$ cat src/rtl/pipe_pkg.sv
// Shared pipeline-tracking types: register-index width, action/mode codes and
// the per-slot record carried through EX, MEM and WB.
package pipe_pkg;

  localparam int unsigned REG_W  = 7;
  localparam int unsigned MODE_W = 2;

  typedef enum logic [MODE_W-1:0] {
    MODE_RUN      = 2'd0,
    MODE_LU_STALL = 2'd1,
    MODE_FREEZE   = 2'd2
  } mode_e;

  // One pipeline slot: tracked destination (0 = none) and load flag.
  typedef struct packed {
    logic [REG_W-1:0] rd;
    logic             is_load;
  } slot_t;

endpackage

$ cat src/rtl/rd_pipe_tracker_if.sv
// Decode-side inputs and forwarding-side outputs of the destination tracker.
// master = decode/memory control side, slave = the tracker itself.
interface rd_pipe_tracker_if #(
  parameter int unsigned REG_W = pipe_pkg::REG_W,
  parameter int unsigned CNT_W = 16
);

  logic             id_valid;
  logic [REG_W-1:0] rs1_d;
  logic [REG_W-1:0] rs2_d;
  logic             id_use_rs1;
  logic             id_use_rs2;
  logic [REG_W-1:0] id_rd;
  logic             id_rd_we;
  logic             id_is_load;
  logic             flush_ex;
  logic             mem_busy;

  logic [REG_W-1:0] rd_EX;
  logic [REG_W-1:0] rd_MEM;
  logic [REG_W-1:0] rd_WB;
  logic             ex_is_load;
  logic             stall_id;
  logic [1:0]       mode;
  logic [CNT_W-1:0] stall_cycles;

  modport master (
    output id_valid, rs1_d, rs2_d, id_use_rs1, id_use_rs2,
           id_rd, id_rd_we, id_is_load, flush_ex, mem_busy,
    input  rd_EX, rd_MEM, rd_WB, ex_is_load, stall_id, mode, stall_cycles
  );

  modport slave (
    input  id_valid, rs1_d, rs2_d, id_use_rs1, id_use_rs2,
           id_rd, id_rd_we, id_is_load, flush_ex, mem_busy,
    output rd_EX, rd_MEM, rd_WB, ex_is_load, stall_id, mode, stall_cycles
  );

endinterface

$ cat src/rtl/rd_pipe_tracker_hazard_detect.sv
// Combinational load-use compare: a load in EX whose destination is read by
// the instruction currently in decode.
module hazard_detect #(
  parameter int unsigned REG_W = 7
) (
  input  logic             ex_is_load,
  input  logic [REG_W-1:0] rd_ex,
  input  logic             id_valid,
  input  logic             id_use_rs1,
  input  logic [REG_W-1:0] rs1_d,
  input  logic             id_use_rs2,
  input  logic [REG_W-1:0] rs2_d,
  output logic             load_use_c
);

  logic hit_rs1;
  logic hit_rs2;

  always_comb begin
    hit_rs1    = id_use_rs1 && (rs1_d == rd_ex);
    hit_rs2    = id_use_rs2 && (rs2_d == rd_ex);
    load_use_c = ex_is_load && id_valid && (hit_rs1 || hit_rs2);
  end

endmodule

$ cat src/rtl/rd_pipe_tracker.sv
// Tracks destination registers through EX/MEM/WB for the forwarding unit,
// raises load-use stalls, freezes on busy memory and counts stall cycles.
module rd_pipe_tracker #(
  parameter int unsigned REG_W = pipe_pkg::REG_W,
  parameter int unsigned CNT_W = 16
) (
  input  logic               clk,
  input  logic               rst,
  rd_pipe_tracker_if.slave   bus
);

  import pipe_pkg::*;

  localparam int unsigned SLOT_RD_W = pipe_pkg::REG_W;

  slot_t            ex_q,   ex_d;
  slot_t            mem_q,  mem_d;
  slot_t            wb_q,   wb_d;
  mode_e            mode_q, mode_d;
  logic [CNT_W-1:0] cnt_q,  cnt_d;
  slot_t            entry;
  logic             load_use_c;
  logic             stall_id_c;

  hazard_detect #(.REG_W(REG_W)) u_hazard (
    .ex_is_load (ex_q.is_load),
    .rd_ex      (REG_W'(ex_q.rd)),
    .id_valid   (bus.id_valid),
    .id_use_rs1 (bus.id_use_rs1),
    .rs1_d      (bus.rs1_d),
    .id_use_rs2 (bus.id_use_rs2),
    .rs2_d      (bus.rs2_d),
    .load_use_c (load_use_c)
  );

  // Priority action encoder: FREEZE > FLUSH > LU_STALL > RUN.
  always_comb begin
    entry      = '0;
    ex_d       = ex_q;
    mem_d      = mem_q;
    wb_d       = wb_q;
    mode_d     = MODE_RUN;
    stall_id_c = 1'b0;

    if (bus.id_valid && bus.id_rd_we && (bus.id_rd != '0)) begin
      entry.rd      = SLOT_RD_W'(bus.id_rd);
      entry.is_load = bus.id_is_load;
    end

    if (bus.mem_busy) begin
      stall_id_c = 1'b1;
      mode_d     = MODE_FREEZE;
    end else begin
      ex_d  = '0;
      mem_d = ex_q;
      wb_d  = mem_q;
      if (!bus.flush_ex) begin
        if (load_use_c) begin
          stall_id_c = 1'b1;
          mode_d     = MODE_LU_STALL;
        end else begin
          ex_d = entry;
        end
      end
    end

    cnt_d = (stall_id_c && !(&cnt_q)) ? cnt_q + CNT_W'(1) : cnt_q;
  end

  always_ff @(posedge clk) begin
    if (rst) begin
      ex_q   <= '0;
      mem_q  <= '0;
      wb_q   <= '0;
      mode_q <= MODE_RUN;
      cnt_q  <= '0;
    end else begin
      ex_q   <= ex_d;
      mem_q  <= mem_d;
      wb_q   <= wb_d;
      mode_q <= mode_d;
      cnt_q  <= cnt_d;
    end
  end

  assign bus.rd_EX        = REG_W'(ex_q.rd);
  assign bus.rd_MEM       = REG_W'(mem_q.rd);
  assign bus.rd_WB        = REG_W'(wb_q.rd);
  assign bus.ex_is_load   = ex_q.is_load;
  assign bus.mode         = mode_q;
  assign bus.stall_cycles = cnt_q;
  assign bus.stall_id     = stall_id_c;

endmodule

$ cat src/flat_wrapper.sv
// flat-port wrapper written by rule: the top's interface ports become plain ports
module rd_pipe_tracker_flat import pipe_pkg::*;
#(
  parameter int unsigned REG_W = pipe_pkg::REG_W,
  parameter int unsigned CNT_W = 16
)
  (clk, rst, bus_id_valid, bus_rs1_d, bus_rs2_d, bus_id_use_rs1, bus_id_use_rs2, bus_id_rd, bus_id_rd_we, bus_id_is_load, bus_flush_ex, bus_mem_busy, bus_rd_EX, bus_rd_MEM, bus_rd_WB, bus_ex_is_load, bus_stall_id, bus_mode, bus_stall_cycles);
  rd_pipe_tracker_if #(.REG_W(REG_W), .CNT_W(CNT_W)) bus_i ();
  input  logic clk;
  input  logic rst;
  input wire logic [$bits(bus_i.id_valid)-1:0] bus_id_valid;
  input wire logic [$bits(bus_i.rs1_d)-1:0] bus_rs1_d;
  input wire logic [$bits(bus_i.rs2_d)-1:0] bus_rs2_d;
  input wire logic [$bits(bus_i.id_use_rs1)-1:0] bus_id_use_rs1;
  input wire logic [$bits(bus_i.id_use_rs2)-1:0] bus_id_use_rs2;
  input wire logic [$bits(bus_i.id_rd)-1:0] bus_id_rd;
  input wire logic [$bits(bus_i.id_rd_we)-1:0] bus_id_rd_we;
  input wire logic [$bits(bus_i.id_is_load)-1:0] bus_id_is_load;
  input wire logic [$bits(bus_i.flush_ex)-1:0] bus_flush_ex;
  input wire logic [$bits(bus_i.mem_busy)-1:0] bus_mem_busy;
  output wire logic [$bits(bus_i.rd_EX)-1:0] bus_rd_EX;
  output wire logic [$bits(bus_i.rd_MEM)-1:0] bus_rd_MEM;
  output wire logic [$bits(bus_i.rd_WB)-1:0] bus_rd_WB;
  output wire logic [$bits(bus_i.ex_is_load)-1:0] bus_ex_is_load;
  output wire logic [$bits(bus_i.stall_id)-1:0] bus_stall_id;
  output wire logic [$bits(bus_i.mode)-1:0] bus_mode;
  output wire logic [$bits(bus_i.stall_cycles)-1:0] bus_stall_cycles;
  assign bus_i.id_valid = bus_id_valid;
  assign bus_i.rs1_d = bus_rs1_d;
  assign bus_i.rs2_d = bus_rs2_d;
  assign bus_i.id_use_rs1 = bus_id_use_rs1;
  assign bus_i.id_use_rs2 = bus_id_use_rs2;
  assign bus_i.id_rd = bus_id_rd;
  assign bus_i.id_rd_we = bus_id_rd_we;
  assign bus_i.id_is_load = bus_id_is_load;
  assign bus_i.flush_ex = bus_flush_ex;
  assign bus_i.mem_busy = bus_mem_busy;
  assign bus_rd_EX = bus_i.rd_EX;
  assign bus_rd_MEM = bus_i.rd_MEM;
  assign bus_rd_WB = bus_i.rd_WB;
  assign bus_ex_is_load = bus_i.ex_is_load;
  assign bus_stall_id = bus_i.stall_id;
  assign bus_mode = bus_i.mode;
  assign bus_stall_cycles = bus_i.stall_cycles;
  rd_pipe_tracker #(.REG_W(REG_W), .CNT_W(CNT_W)) u_core (.clk(clk), .rst(rst), .bus(bus_i));
endmodule
$ cat config.mk
export PLATFORM = asap7
export DESIGN_NAME = rd_pipe_tracker_flat
export DESIGN_NICKNAME = d
export VERILOG_FILES = /design/src/rtl/pipe_pkg.sv /design/src/rtl/rd_pipe_tracker_if.sv /design/src/rtl/rd_pipe_tracker_hazard_detect.sv /design/src/rtl/rd_pipe_tracker.sv /design/src/flat_wrapper.sv
export SDC_FILE = /design/constraint.sdc
export NUM_CORES = 1
export LEC_CHECK = 0
export ABC_AREA = 0
export BUFFER_PORTS_ARGS = -buffer_cell BUFx2_ASAP7_75t_R
export CAP_MARGIN = 20
export CORE_MARGIN = 1
export CORE_UTILIZATION = 52
export CORNER = TC
export DETAILED_ROUTE_END_ITERATION = 7
export HOLD_SLACK_MARGIN = 15.0
export PLACE_DENSITY = 0.81
export SLEW_MARGIN = 20
export SYNTH_ARGS = -nofsm -noshare
export SYNTH_HDL_FRONTEND = slang
export SYNTH_SLANG_ARGS = --single-unit
$ cat constraint.sdc
# times in ps, capacitances in fF
create_clock -name clk -period 436 [get_ports clk]
set_input_delay 130.8 -clock clk [delete_from_list [all_inputs] [get_ports clk]]
set_output_delay 130.8 -clock clk [all_outputs]
set_load 0.5 [all_outputs]
==> results.tsv, run 1 <==
metric	value	unit
start_util	53.6	%
gp_congestion	0.551	
die_w	9.45	um
vias	2189	
grt_usage	7.96	%
cts_setup_buffers	0	
die_h	9.45	um
wl_m4	63	um
setup_viol	0	
portBuffers	70	
dp.cells	343	
ys_ff_latch	40	
synthCells	226	
finalCriticalPeriod	408	ps
ys_types	31	
async_reset_ff_share	0	%
area_delta_synth_final	23.0	%
critPathMaxFanout	2	
grt_pass1_vias	2028	
io_pins	71	
worst_pin_slew	131	ps
cts_resized	0	
synth.avg_cell_area	0.128	um^2
grt_pass1_wl	890	um
nNetsFinal	326	
fp.dieArea	89.3	um^2
yosysSeqAreaShare	40.4	%
yosys-top-cells-area	DFFHQNx1 40%, OA211x2 7.7%, XOR2x2 7.2%	
n_fill_cell	322	
first_iter_violations	16	
finalInstanceArea	35.5	um^2
critical_path_class	input pin to primary output	
synth_area_leader_cell	DFFHQNx1	
maxSlewHeadroom	59.0	%
fin_setup_tns	0	ps
grt_overflow	0	
yosys-top-cells-count	45 x INVx1, 40 x DFFHQNx1, 20 x NAND2x1	
syn_nets	256	
place_hpwl	454	um
clock_latency	54	ps
netlist_area	28.9	um^2
core-area	53.9	um^2
clockBufferDepth	2	
leakagePower	0.0312	uW
cts_buffers	5	
routedLengthm2	201	um
drc	0	
antenna_left	0	
finalHoldViolations	0	
m3_length	260	um
worst_slack	27.7	ps
hold_buffers	0	
crit_required	305	ps
drv_cap	0	
clock_skew	6.01	ps
synth_top_area_share	40.4	%
clkTransAtPathRegs	36	ps
routed_wl	558	um
cp-end-kind	primary output	
drive_gt1_share	44.6	%
grt_max_degree	38	
fin_cells	350	
status	finished, final reports clean	
cts_tree	done	
row_count	27	
timing.fmax	2.45	GHz
dr.pass1.iters	4	
maxSlewViolCount	0	
place_area	34.9	um^2
rsz0062_at_grt	false	
cp.arrival	277	ps
fin_crit_sh	93.6	%
start_kind	input pin	
p_per_area	5550	nW/um^2
ys_warn_count	1	
num_antenna_cells	0	
ir_drop	1.57	mV
post-place-ws	28.3	ps
ctsRootBufferMaster	BUFx2	
yosys_most_used_dff	DFFHQNx1	
routedWlPerCell	1.59	um
yosysMostFrequentCell	INVx1	
htree_levels	2	
hold_path.class	register to register	
cts.sinks	40	
via_per_inst	6.25	
## per-layer routing
| metal | track usage [%] | part of all wire [%] | vias to the layer above |
|---|---|---|---|
| M2 | 16.2 | 36 | 1095 |
| M5 | 3.82 | 5.7 | 0 |
| M3 | 15.0 | 47 | 144 |
| M4 | 4.16 | 11 | 47 |
| M1 | - | - | 903 |
| M6 | 0 | 0 | 0 |
| M7 | 0 | 0 | - |
## registers in the layout (all words and copies together), names as in the netlist
name                     cells
u_core.bus.rd_WB             7
u_core.bus.rd_EX             7
u_core.bus.stall_cycles     16
u_core.bus.rd_MEM            7
u_core.bus.ex_is_load        1
u_core.bus.mode              2
## power by group
group          switching [uW]  internal, uW
Sequential               2.31           111
Combinational            12.0          15.0
Clock                    33.5          23.5
## through the flow
stage	total power (uW)	hold slack, ps	utilization, %
after CTS	198	71.0	65.9
after global routing	202	75.5	65.9
final	197	70.9	65.9
after global placement	145	72.3	64.7
after detailed placement	145	72.6	64.7
after floorplan	136	69.3	-
## critical path, cell delays in order
cell,delay (ps)
BUFx2,16
XOR2x2,32
AND4x1,37
AOI22x1,19
OAI21x1,20
BUFx2,22
## worst paths after layout
kind | cells after the start | slack (ps) | endpoint | from
setup reg to reg | 6 | 100 | u_core.bus.stall_cycles[8]$_SDFFE_PP0P_ | u_core.bus.stall_cycles[0]$_SDFFE_PP0P_
hold reg to reg | 2 | 71 | u_core.bus.stall_cycles[11]$_SDFFE_PP0P_ | u_core.bus.stall_cycles[11]$_SDFFE_PP0P_
hold / removal | 2 | 71 | u_core.bus.stall_cycles[11]$_SDFFE_PP0P_ | u_core.bus.stall_cycles[11]$_SDFFE_PP0P_
setup / recovery | 6 | 28 | bus_stall_id | bus_rs1_d[2]
## logic make-up after synthesis
family | share of synthesized area (%)
compound gates | 19.4
xor+xnor | 7.77
buf+inv | 10.0
flops | 40.4
simple gates | 22.4
## layout by cell type (no fill, tap or decap)
| master | count |
|---|---|
| OR2x2 | 1 |
| AND5x1 | 2 |
| XOR2x2 | 13 |
| AND3x1 | 2 |
| XNOR2x2 | 1 |
| BUFx3 | 3 |
| NAND2x1 | 20 |
| OAI21x1 | 1 |
| AND2x2 | 3 |
| AO31x2 | 1 |
| OR2x4 | 1 |
| AO21x1 | 12 |
| OR4x1 | 6 |
| AO32x1 | 8 |
| OR3x1 | 11 |
| DFFHQNx1 | 40 |
| OA211x2 | 19 |
| AOI22x1 | 1 |
| OR5x2 | 1 |
| AND4x2 | 1 |
| INVx1 | 45 |
| OA21x2 | 4 |
| AO221x2 | 1 |
| NOR2x1 | 8 |
| BUFx2 | 76 |
| BUFx10 | 1 |
| AND2x4 | 1 |
| NAND2x2 | 1 |
| AND4x1 | 6 |
| AND3x2 | 4 |
| AOI211x1 | 2 |
## final cells by class
type | instances | area [um^2] | share of cell area (%)
Tap cell | 54 | 1.57 | 4.43
Clock buffer | 7 | 0.642 | 1.81
Multi-Input combinational cell | 131 | 14.3 | 40.3
Timing Repair Buffer | 73 | 5.37 | 15.1
Inverter | 45 | 1.97 | 5.54
Sequential cell | 40 | 11.7 | 32.8
No activity file was read; power rests on OpenSTA's default activity.
==> run 2: changes to the inputs <==
--- a/config.mk
+++ b/config.mk
@@ -8,13 +8,15 @@
 export ABC_AREA = 0
 export BUFFER_PORTS_ARGS = -buffer_cell BUFx2_ASAP7_75t_R
 export CAP_MARGIN = 20
-export CORE_MARGIN = 1
+export CORE_MARGIN = 2
 export CORE_UTILIZATION = 52
 export CORNER = TC
 export DETAILED_ROUTE_END_ITERATION = 7
 export HOLD_SLACK_MARGIN = 15.0
-export PLACE_DENSITY = 0.81
+export PLACE_DENSITY = 0.82
 export SLEW_MARGIN = 20
 export SYNTH_ARGS = -nofsm -noshare
 export SYNTH_HDL_FRONTEND = slang
+export SYNTH_HIERARCHICAL = 1
+export SYNTH_MINIMUM_KEEP_SIZE = 0
 export SYNTH_SLANG_ARGS = --single-unit
==> results.tsv, run 2 <==
metric	value	unit	change
io_pins	71		unchanged
grt_overflow	0		unchanged
timing.fmax	2.27	GHz	was 2.45 GHz
synth_adder_area_share	0	%	unchanged
ys_ff_latch	40		unchanged
critical_path_class	input pin to primary output		unchanged
clock_latency	54	ps	about the same
syn_nets	250		was 256
n_fill_cell	287		was 322
hold_path.class	register to register		unchanged
final_common_cell	BUFx2		unchanged
clkTransAtPathRegs	35	ps	was 36 ps
p_per_area	5580	nW/um^2	was 5550 nW/um^2
ys_types	28		was 31
grt_usage	5.72	%	was 7.96%
portBuffers	70		unchanged
yosys.area_share.xor_xnor	10.6	%	was 7.77%
drv_cap	0		unchanged
htree_levels	2		unchanged
row_count	26		was 27
routed_wl	589	um	was 558 um
die_w	11.4	um	was 9.45 um
clock_skew	5.22	ps	was 6.01 ps
via_per_inst	6.08		was 6.25
rsz0062_at_grt	true		was false
cts_buffers	5		unchanged
first_iter_violations	55		was 16
core-area	51.2	um^2	was 53.9 um^2
yosys_most_used_dff	DFFHQNx1		unchanged
die_h	11.4	um	was 9.45 um
synthCells	220		was 226
yosys-top-cells-area	DFFHQNx1 41%, INVx1 7.3%, OA211x2 7.0%		was DFFHQNx1 40%, OA211x2 7.7%, XOR2x2 7.2%
fin_crit_sh	101	%	was 93.6%
routedWlPerCell	1.70	um	was 1.59 um
yosysSeqAreaShare	41.2	%	was 40.4%
cp-end-kind	primary output		unchanged
yosys-top-cells-count	47 x INVx1, 40 x DFFHQNx1, 17 x OA211x2		was 45 x INVx1, 40 x DFFHQNx1, 20 x NAND2x1
vias	2103		was 2189
num_antenna_cells	0		unchanged
cts.sinks	40		unchanged
start_kind	input pin		unchanged
antenna_left	0		unchanged
maxSlewViolCount	0		unchanged
largest_reg_flops	16		unchanged
leakagePower	0.0324	uW	was 0.0312 uW
cts_tree	done		unchanged
worst_pin_slew	141	ps	was 131 ps
finalCriticalPeriod	440	ps	was 408 ps
nNetsFinal	323		was 326
ctsRootBufferMaster	BUFx2		unchanged
synth_top_area_share	41.2	%	was 40.4%
cts_setup_buffers	0		unchanged
synth.avg_cell_area	0.129	um^2	was 0.128 um^2
drive_gt1_share	46.6	%	was 44.6%
synth_area_leader_cell	DFFHQNx1		unchanged
cp.arrival	309	ps	was 277 ps
p_total	200	uW	was 197 uW
clockBufferDepth	2		unchanged
hold_slack	59.8	ps	was 70.9 ps
start_util	55.3	%	was 53.6%
ys_warn_count	34		was 1
place_hpwl	480	um	was 454 um
crit_required	305	ps	about the same
layout_common_cells	68 x BUFx2, 41 x INVx1, 40 x DFFHQNx1, 17 x OA211x2, 15 x NAND2x1		was 76 x BUFx2, 45 x INVx1, 40 x DFFHQNx1, 20 x NAND2x1, 19 x OA211x2
status	complete, but fails checks		was finished, final reports clean
grt_pass1_wl	934	um	was 890 um
synth-compound-area-share	16.1	%	was 19.4%
synthSimpleGateAreaFrac	21.9	%	was 22.4%
gp_congestion	0.531		was 0.551
synth_comb_area_leader	simple AND/OR/NAND/NOR gates		unchanged
yosysMostFrequentCell	INVx1		unchanged
setup_viol	1		was 0
area_delta_synth_final	26.4	%	was 23.0%
critPathMaxFanout	2		unchanged
drc	0		unchanged
finalHoldViolations	0		unchanged
failed_checks	setup timing		
worst_slack	-4.19	ps	was 27.7 ps
ir_drop	1.60	mV	was 1.57 mV
maxSlewHeadroom	55.9	%	was 59.0%
async_reset_ff_share	0	%	unchanged
fp.dieArea	129	um^2	was 89.3 um^2
dr.pass1.iters	4		unchanged
grt_max_degree	37		was 38
grt_pass1_vias	1933		was 2028
netlist_area	28.3	um^2	was 28.9 um^2
-- run 2: final timing paths --
path                                                  from                                  endpoint  slack [ps]  cells after the start
setup / recovery                              bus_rs2_d[1]                              bus_stall_id          -4                      8
hold / removal    u_core/bus.stall_cycles[15]$_SDFFE_PP0P_  u_core/bus.stall_cycles[15]$_SDFFE_PP0P_          60                      1
setup reg to reg          u_core/bus.rd_EX[5]$_SDFFE_PP0N_  u_core/bus.stall_cycles[11]$_SDFFE_PP0P_          78                     11
hold reg to reg   u_core/bus.stall_cycles[15]$_SDFFE_PP0P_  u_core/bus.stall_cycles[15]$_SDFFE_PP0P_          60                      1
-- run 2: cells by family after synthesis --
kind of cell,Yosys count
simple gates,64
buf+inv,57
compound gates,41
flops,40
xor+xnor,18
-- run 2: power breakdown --
part           leakage, uW  internal (uW)  switching (uW)
sequential         0.00887            111            2.35
combinational       0.0228           15.2            11.2
clock             0.000793           24.5            35.6
total               0.0324            151            49.1
-- run 2: critical path, stage by stage --
cell and delay [ps]:
BUFx12f 13, XNOR2x2 27, AND4x1 27, AND5x1 36
OA211x2 30, AOI21x1 13, INVx1 14, BUFx3 18
-- run 2: per-stage QoR --
stage | cells | util (%) | setup slack [ps] | instance area (um^2) | setup TNS [ps]
finish | 346 | 69.9 | -4.19 | 35.8 | -4.19
global route | 346 | 69.9 | -12.9 | 35.8 | -12.9
CTS | 346 | 69.8 | -5.03 | 35.7 | -5.03
detailed placement | 338 | 67.7 | -15.2 | 34.7 | -15.2
global placement | 338 | 67.7 | -13.3 | 34.7 | -13.3
floorplan | 220 | - | 17.2 | 28.3 | 0
-- run 2: metal layers --
| metal | routed length, um | global-route usage [%] |
|---|---|---|
| M6 | 0 | 0 |
| M4 | 84 | 3.42 |
| M3 | 245 | 9.47 |
| M2 | 214 | 12.3 |
| M7 | 0 | 0 |
| M5 | 44 | 3.26 |
-- run 2: what timing repair did --
action / 4_1_cts / 5_1_grt
pin swaps: 6 / 3
gates resized for setup: 16 / 1
hold buffers: 0 / 0
hold endpoints to repair: 0 / 0
gates cloned: 0 / 0
setup endpoints to repair: 1 / 1
-- run 2: layout make-up --
cell class / instances / area (um^2) / area share [%]
clock buffers: 7 / 0.642 / 1.79
flip-flops and latches: 40 / 11.7 / 32.6
clock inverters: 1 / 0.0729 / 0.204
well taps: 52 / 1.52 / 4.24
multi-input cells: 123 / 13.7 / 38.4
inverters: 47 / 2.14 / 6.00
repair buffers: 76 / 5.98 / 16.7
==> run 3: changes to the inputs <==
--- a/config.mk
+++ b/config.mk
@@ -9,11 +9,11 @@
 export BUFFER_PORTS_ARGS = -buffer_cell BUFx2_ASAP7_75t_R
 export CAP_MARGIN = 20
 export CORE_MARGIN = 2
-export CORE_UTILIZATION = 52
+export CORE_UTILIZATION = 47
 export CORNER = TC
 export DETAILED_ROUTE_END_ITERATION = 7
 export HOLD_SLACK_MARGIN = 15.0
-export PLACE_DENSITY = 0.82
+export PLACE_DENSITY = 0.78
 export SLEW_MARGIN = 20
 export SYNTH_ARGS = -nofsm -noshare
 export SYNTH_HDL_FRONTEND = slang
==> constraint.sdc (replaced) <==
# times in ps, capacitances in fF
create_clock -name clk -period 360 [get_ports clk]
set_input_delay 108 -clock clk [delete_from_list [all_inputs] [get_ports clk]]
set_output_delay 108 -clock clk [all_outputs]
set_load 0.5 [all_outputs]
==> results.tsv, run 3 (synthesis gave the netlist of run 2 again) <==
metric	value	unit	change
grt_pass1_wl	969	um	was 934 um
worst_slack	-49.5	ps	was -4.19 ps
reg2reg_slack	1	ps	was 78 ps
grt_max_degree	37		unchanged
hold_path_depth	1		unchanged
cp_slowest_cell	DFFHQNx1		was AND5x1
dr.pass1.iters	3		was 4
place_hpwl	501	um	was 480 um
final_common_cell	BUFx2		unchanged
worstRegToRegCells	12		was 11
grt_pass1_vias	2039		was 1933
worstReg2RegEnd	u_core/bus.stall_cycles[3]$_SDFFE_PP0P_		was u_core/bus.stall_cycles[11]$_SDFFE_PP0P_
hold_path.class	register to register		unchanged
hold_slack	59.2	ps	was 59.8 ps
m3_length	258	um	was 245 um
die_w	11.8	um	was 11.4 um
num_antenna_cells	0		unchanged
htree_levels	2		unchanged
maxSlewViolCount	0		unchanged
fp.dieArea	138	um^2	was 129 um^2
drv_cap	0		unchanged
wl_m4	74	um	was 84 um
clock_skew	6.54	ps	was 5.22 ps
layout_common_cells	75 x BUFx2, 43 x INVx1, 40 x DFFHQNx1, 17 x BUFx3, 17 x OA211x2		was 68 x BUFx2, 41 x INVx1, 40 x DFFHQNx1, 17 x OA211x2, 15 x NAND2x1
crit_required	252	ps	was 305 ps
timing.fmax	2.44	GHz	
cp.arrival	301	ps	was 309 ps
cts.sinks	40		unchanged
hp-start	u_core/bus.stall_cycles[15]$_SDFFE_PP0P_		unchanged
area_delta_synth_final	29.6	%	was 26.4%
portBuffers	70		unchanged
post-place-ws	-45.8	ps	was -15.2 ps
post-route-util	63.2	%	was 69.9%
cts_tree	done		unchanged
cp_slowest_stage_delay	58	ps	was 36 ps
setup_viol	1		unchanged
failed_checks	setup timing		unchanged
worstPathCellList	INVx2 -> XNOR2x1 -> AND4x1 -> AND5x1 -> OA211x2 -> AOI21x1 -> INVx2 -> BUFx3		was BUFx12f -> XNOR2x2 -> AND4x1 -> AND5x1 -> OA211x2 -> AOI21x1 -> INVx1 -> BUFx3
status	complete, but fails checks		unchanged
vias	2139		was 2103
start_util	48.8	%	was 55.3%
start_kind	register		was input pin
cts_buffers	5		unchanged
maxSlewHeadroom	69.7	%	was 55.9%
largest_reg_flops	16		unchanged
p_total	244	uW	was 200 uW
fin_crit_sh	114	%	
antenna_left	0		unchanged
clock_latency	56	ps	was 54 ps
via_per_inst	5.94		was 6.08
core-area	58.0	um^2	was 51.2 um^2
io_pins	71		unchanged
leakagePower	0.0335	uW	was 0.0324 uW
die_h	11.8	um	was 11.4 um
drive_gt1_share	48.0	%	was 46.6%
gp_congestion	0.531		about the same
rsz0062_at_grt	true		unchanged
path_common_cell	INVx2		
critPathMaxFanout	5		was 2
routed_wl	608	um	was 589 um
finalHoldViolations	0		unchanged
finalCriticalPeriod	409	ps	
rr_startpoint	u_core/bus.rd_EX[4]$_SDFFE_PP0N_		was u_core/bus.rd_EX[5]$_SDFFE_PP0N_
ir_drop	2.16	mV	was 1.60 mV
row_count	28		was 26
grt_usage	5.43	%	was 5.72%
critical_path_class	register to primary output		was input pin to primary output
worst_pin_slew	96.9	ps	was 141 ps
ctsRootBufferMaster	BUFx2		unchanged
grt_overflow	0		unchanged
drc	0		unchanged
routedWlPerCell	1.69	um	was 1.70 um
clockBufferDepth	2		unchanged
cp-end-kind	primary output		unchanged
nNetsFinal	333		was 323
top_layer	M5		unchanged
routedLengthm2	238	um	was 214 um
clkTransAtPathRegs	36	ps	was 35 ps
first_iter_violations	62		was 55
p_per_area	6640	nW/um^2	was 5580 nW/um^2
whs_endpoint	u_core/bus.stall_cycles[15]$_SDFFE_PP0P_		unchanged
==> run 3: area by class of cell <==
class | instances | area [um^2]
clock inverters | 1 | 0.0729
well taps | 56 | 1.63
clock buffers | 7 | 0.642
flip-flops and latches | 40 | 11.7
multi-input cells | 123 | 14.0
repair buffers | 86 | 6.52
fillers | 334 | 21.3
inverters | 47 | 2.11
==> run 3: per-stage QoR <==
| step | setup TNS, ps | instances | instance area (um^2) |
|---|---|---|---|
| floorplan | -39.6 | 220 | 28.5 |
| global placement | -397 | 350 | 35.6 |
| detailed placement | -429 | 350 | 35.6 |
| CTS | -51.2 | 359 | 36.5 |
| global route | -69.1 | 360 | 36.7 |
| finish | -49.5 | 360 | 36.7 |
==> run 3: how the worst max path moves through the flow <==
| stage | start | to |
|---|---|---|
| floorplan | bus_rs2_d[1] | u_core/bus.stall_cycles[6]$_SDFFE_PP0P_ |
| global placement | bus_rs1_d[5] | u_core/bus.stall_cycles[15]$_SDFFE_PP0P_ |
| detailed placement | bus_rs1_d[5] | u_core/bus.stall_cycles[15]$_SDFFE_PP0P_ |
| CTS | u_core/bus.rd_EX[2]$_SDFFE_PP0N_ | bus_stall_id |
| global route | u_core/bus.rd_EX[2]$_SDFFE_PP0N_ | bus_stall_id |
| finish | u_core/bus.rd_EX[2]$_SDFFE_PP0N_ | bus_stall_id |
==> run 3: critical path: cells and delay by family, from the launching register on <==
family / cells / cell delay, ps
DFF: 1 / 58
buffers and inverters: 3 / 50
xor gates and xnor gates: 1 / 25
AOI/OAI and AO/OA: 2 / 44
and+or+nand+nor: 2 / 70
==> run 3: where the power goes <==
part / leakage, uW / internal, uW / switching (uW)
registers: 0.00887 / 134 / 2.85
logic: 0.0239 / 18.1 / 13.8
clock network: 0.000793 / 29.6 / 44.8
total: 0.0335 / 182 / 61.5
==> run 3: routing by layer <==
layer | GRT usage, % | up-vias
M7 | 0 | -
M6 | 0 | 0
M5 | 2.75 | 0
M4 | 2.99 | 40
M3 | 9.82 | 134
M2 | 11.2 | 1081
M1 | - | 884
==> run 3: timing repair <==
action	in CTS	in global routing
setup buffers	1	1
pin swaps	7	3
gates resized for setup	3	2
cloned	0	0
hold buffers	0	0
endpoints found under the setup margin	4	4
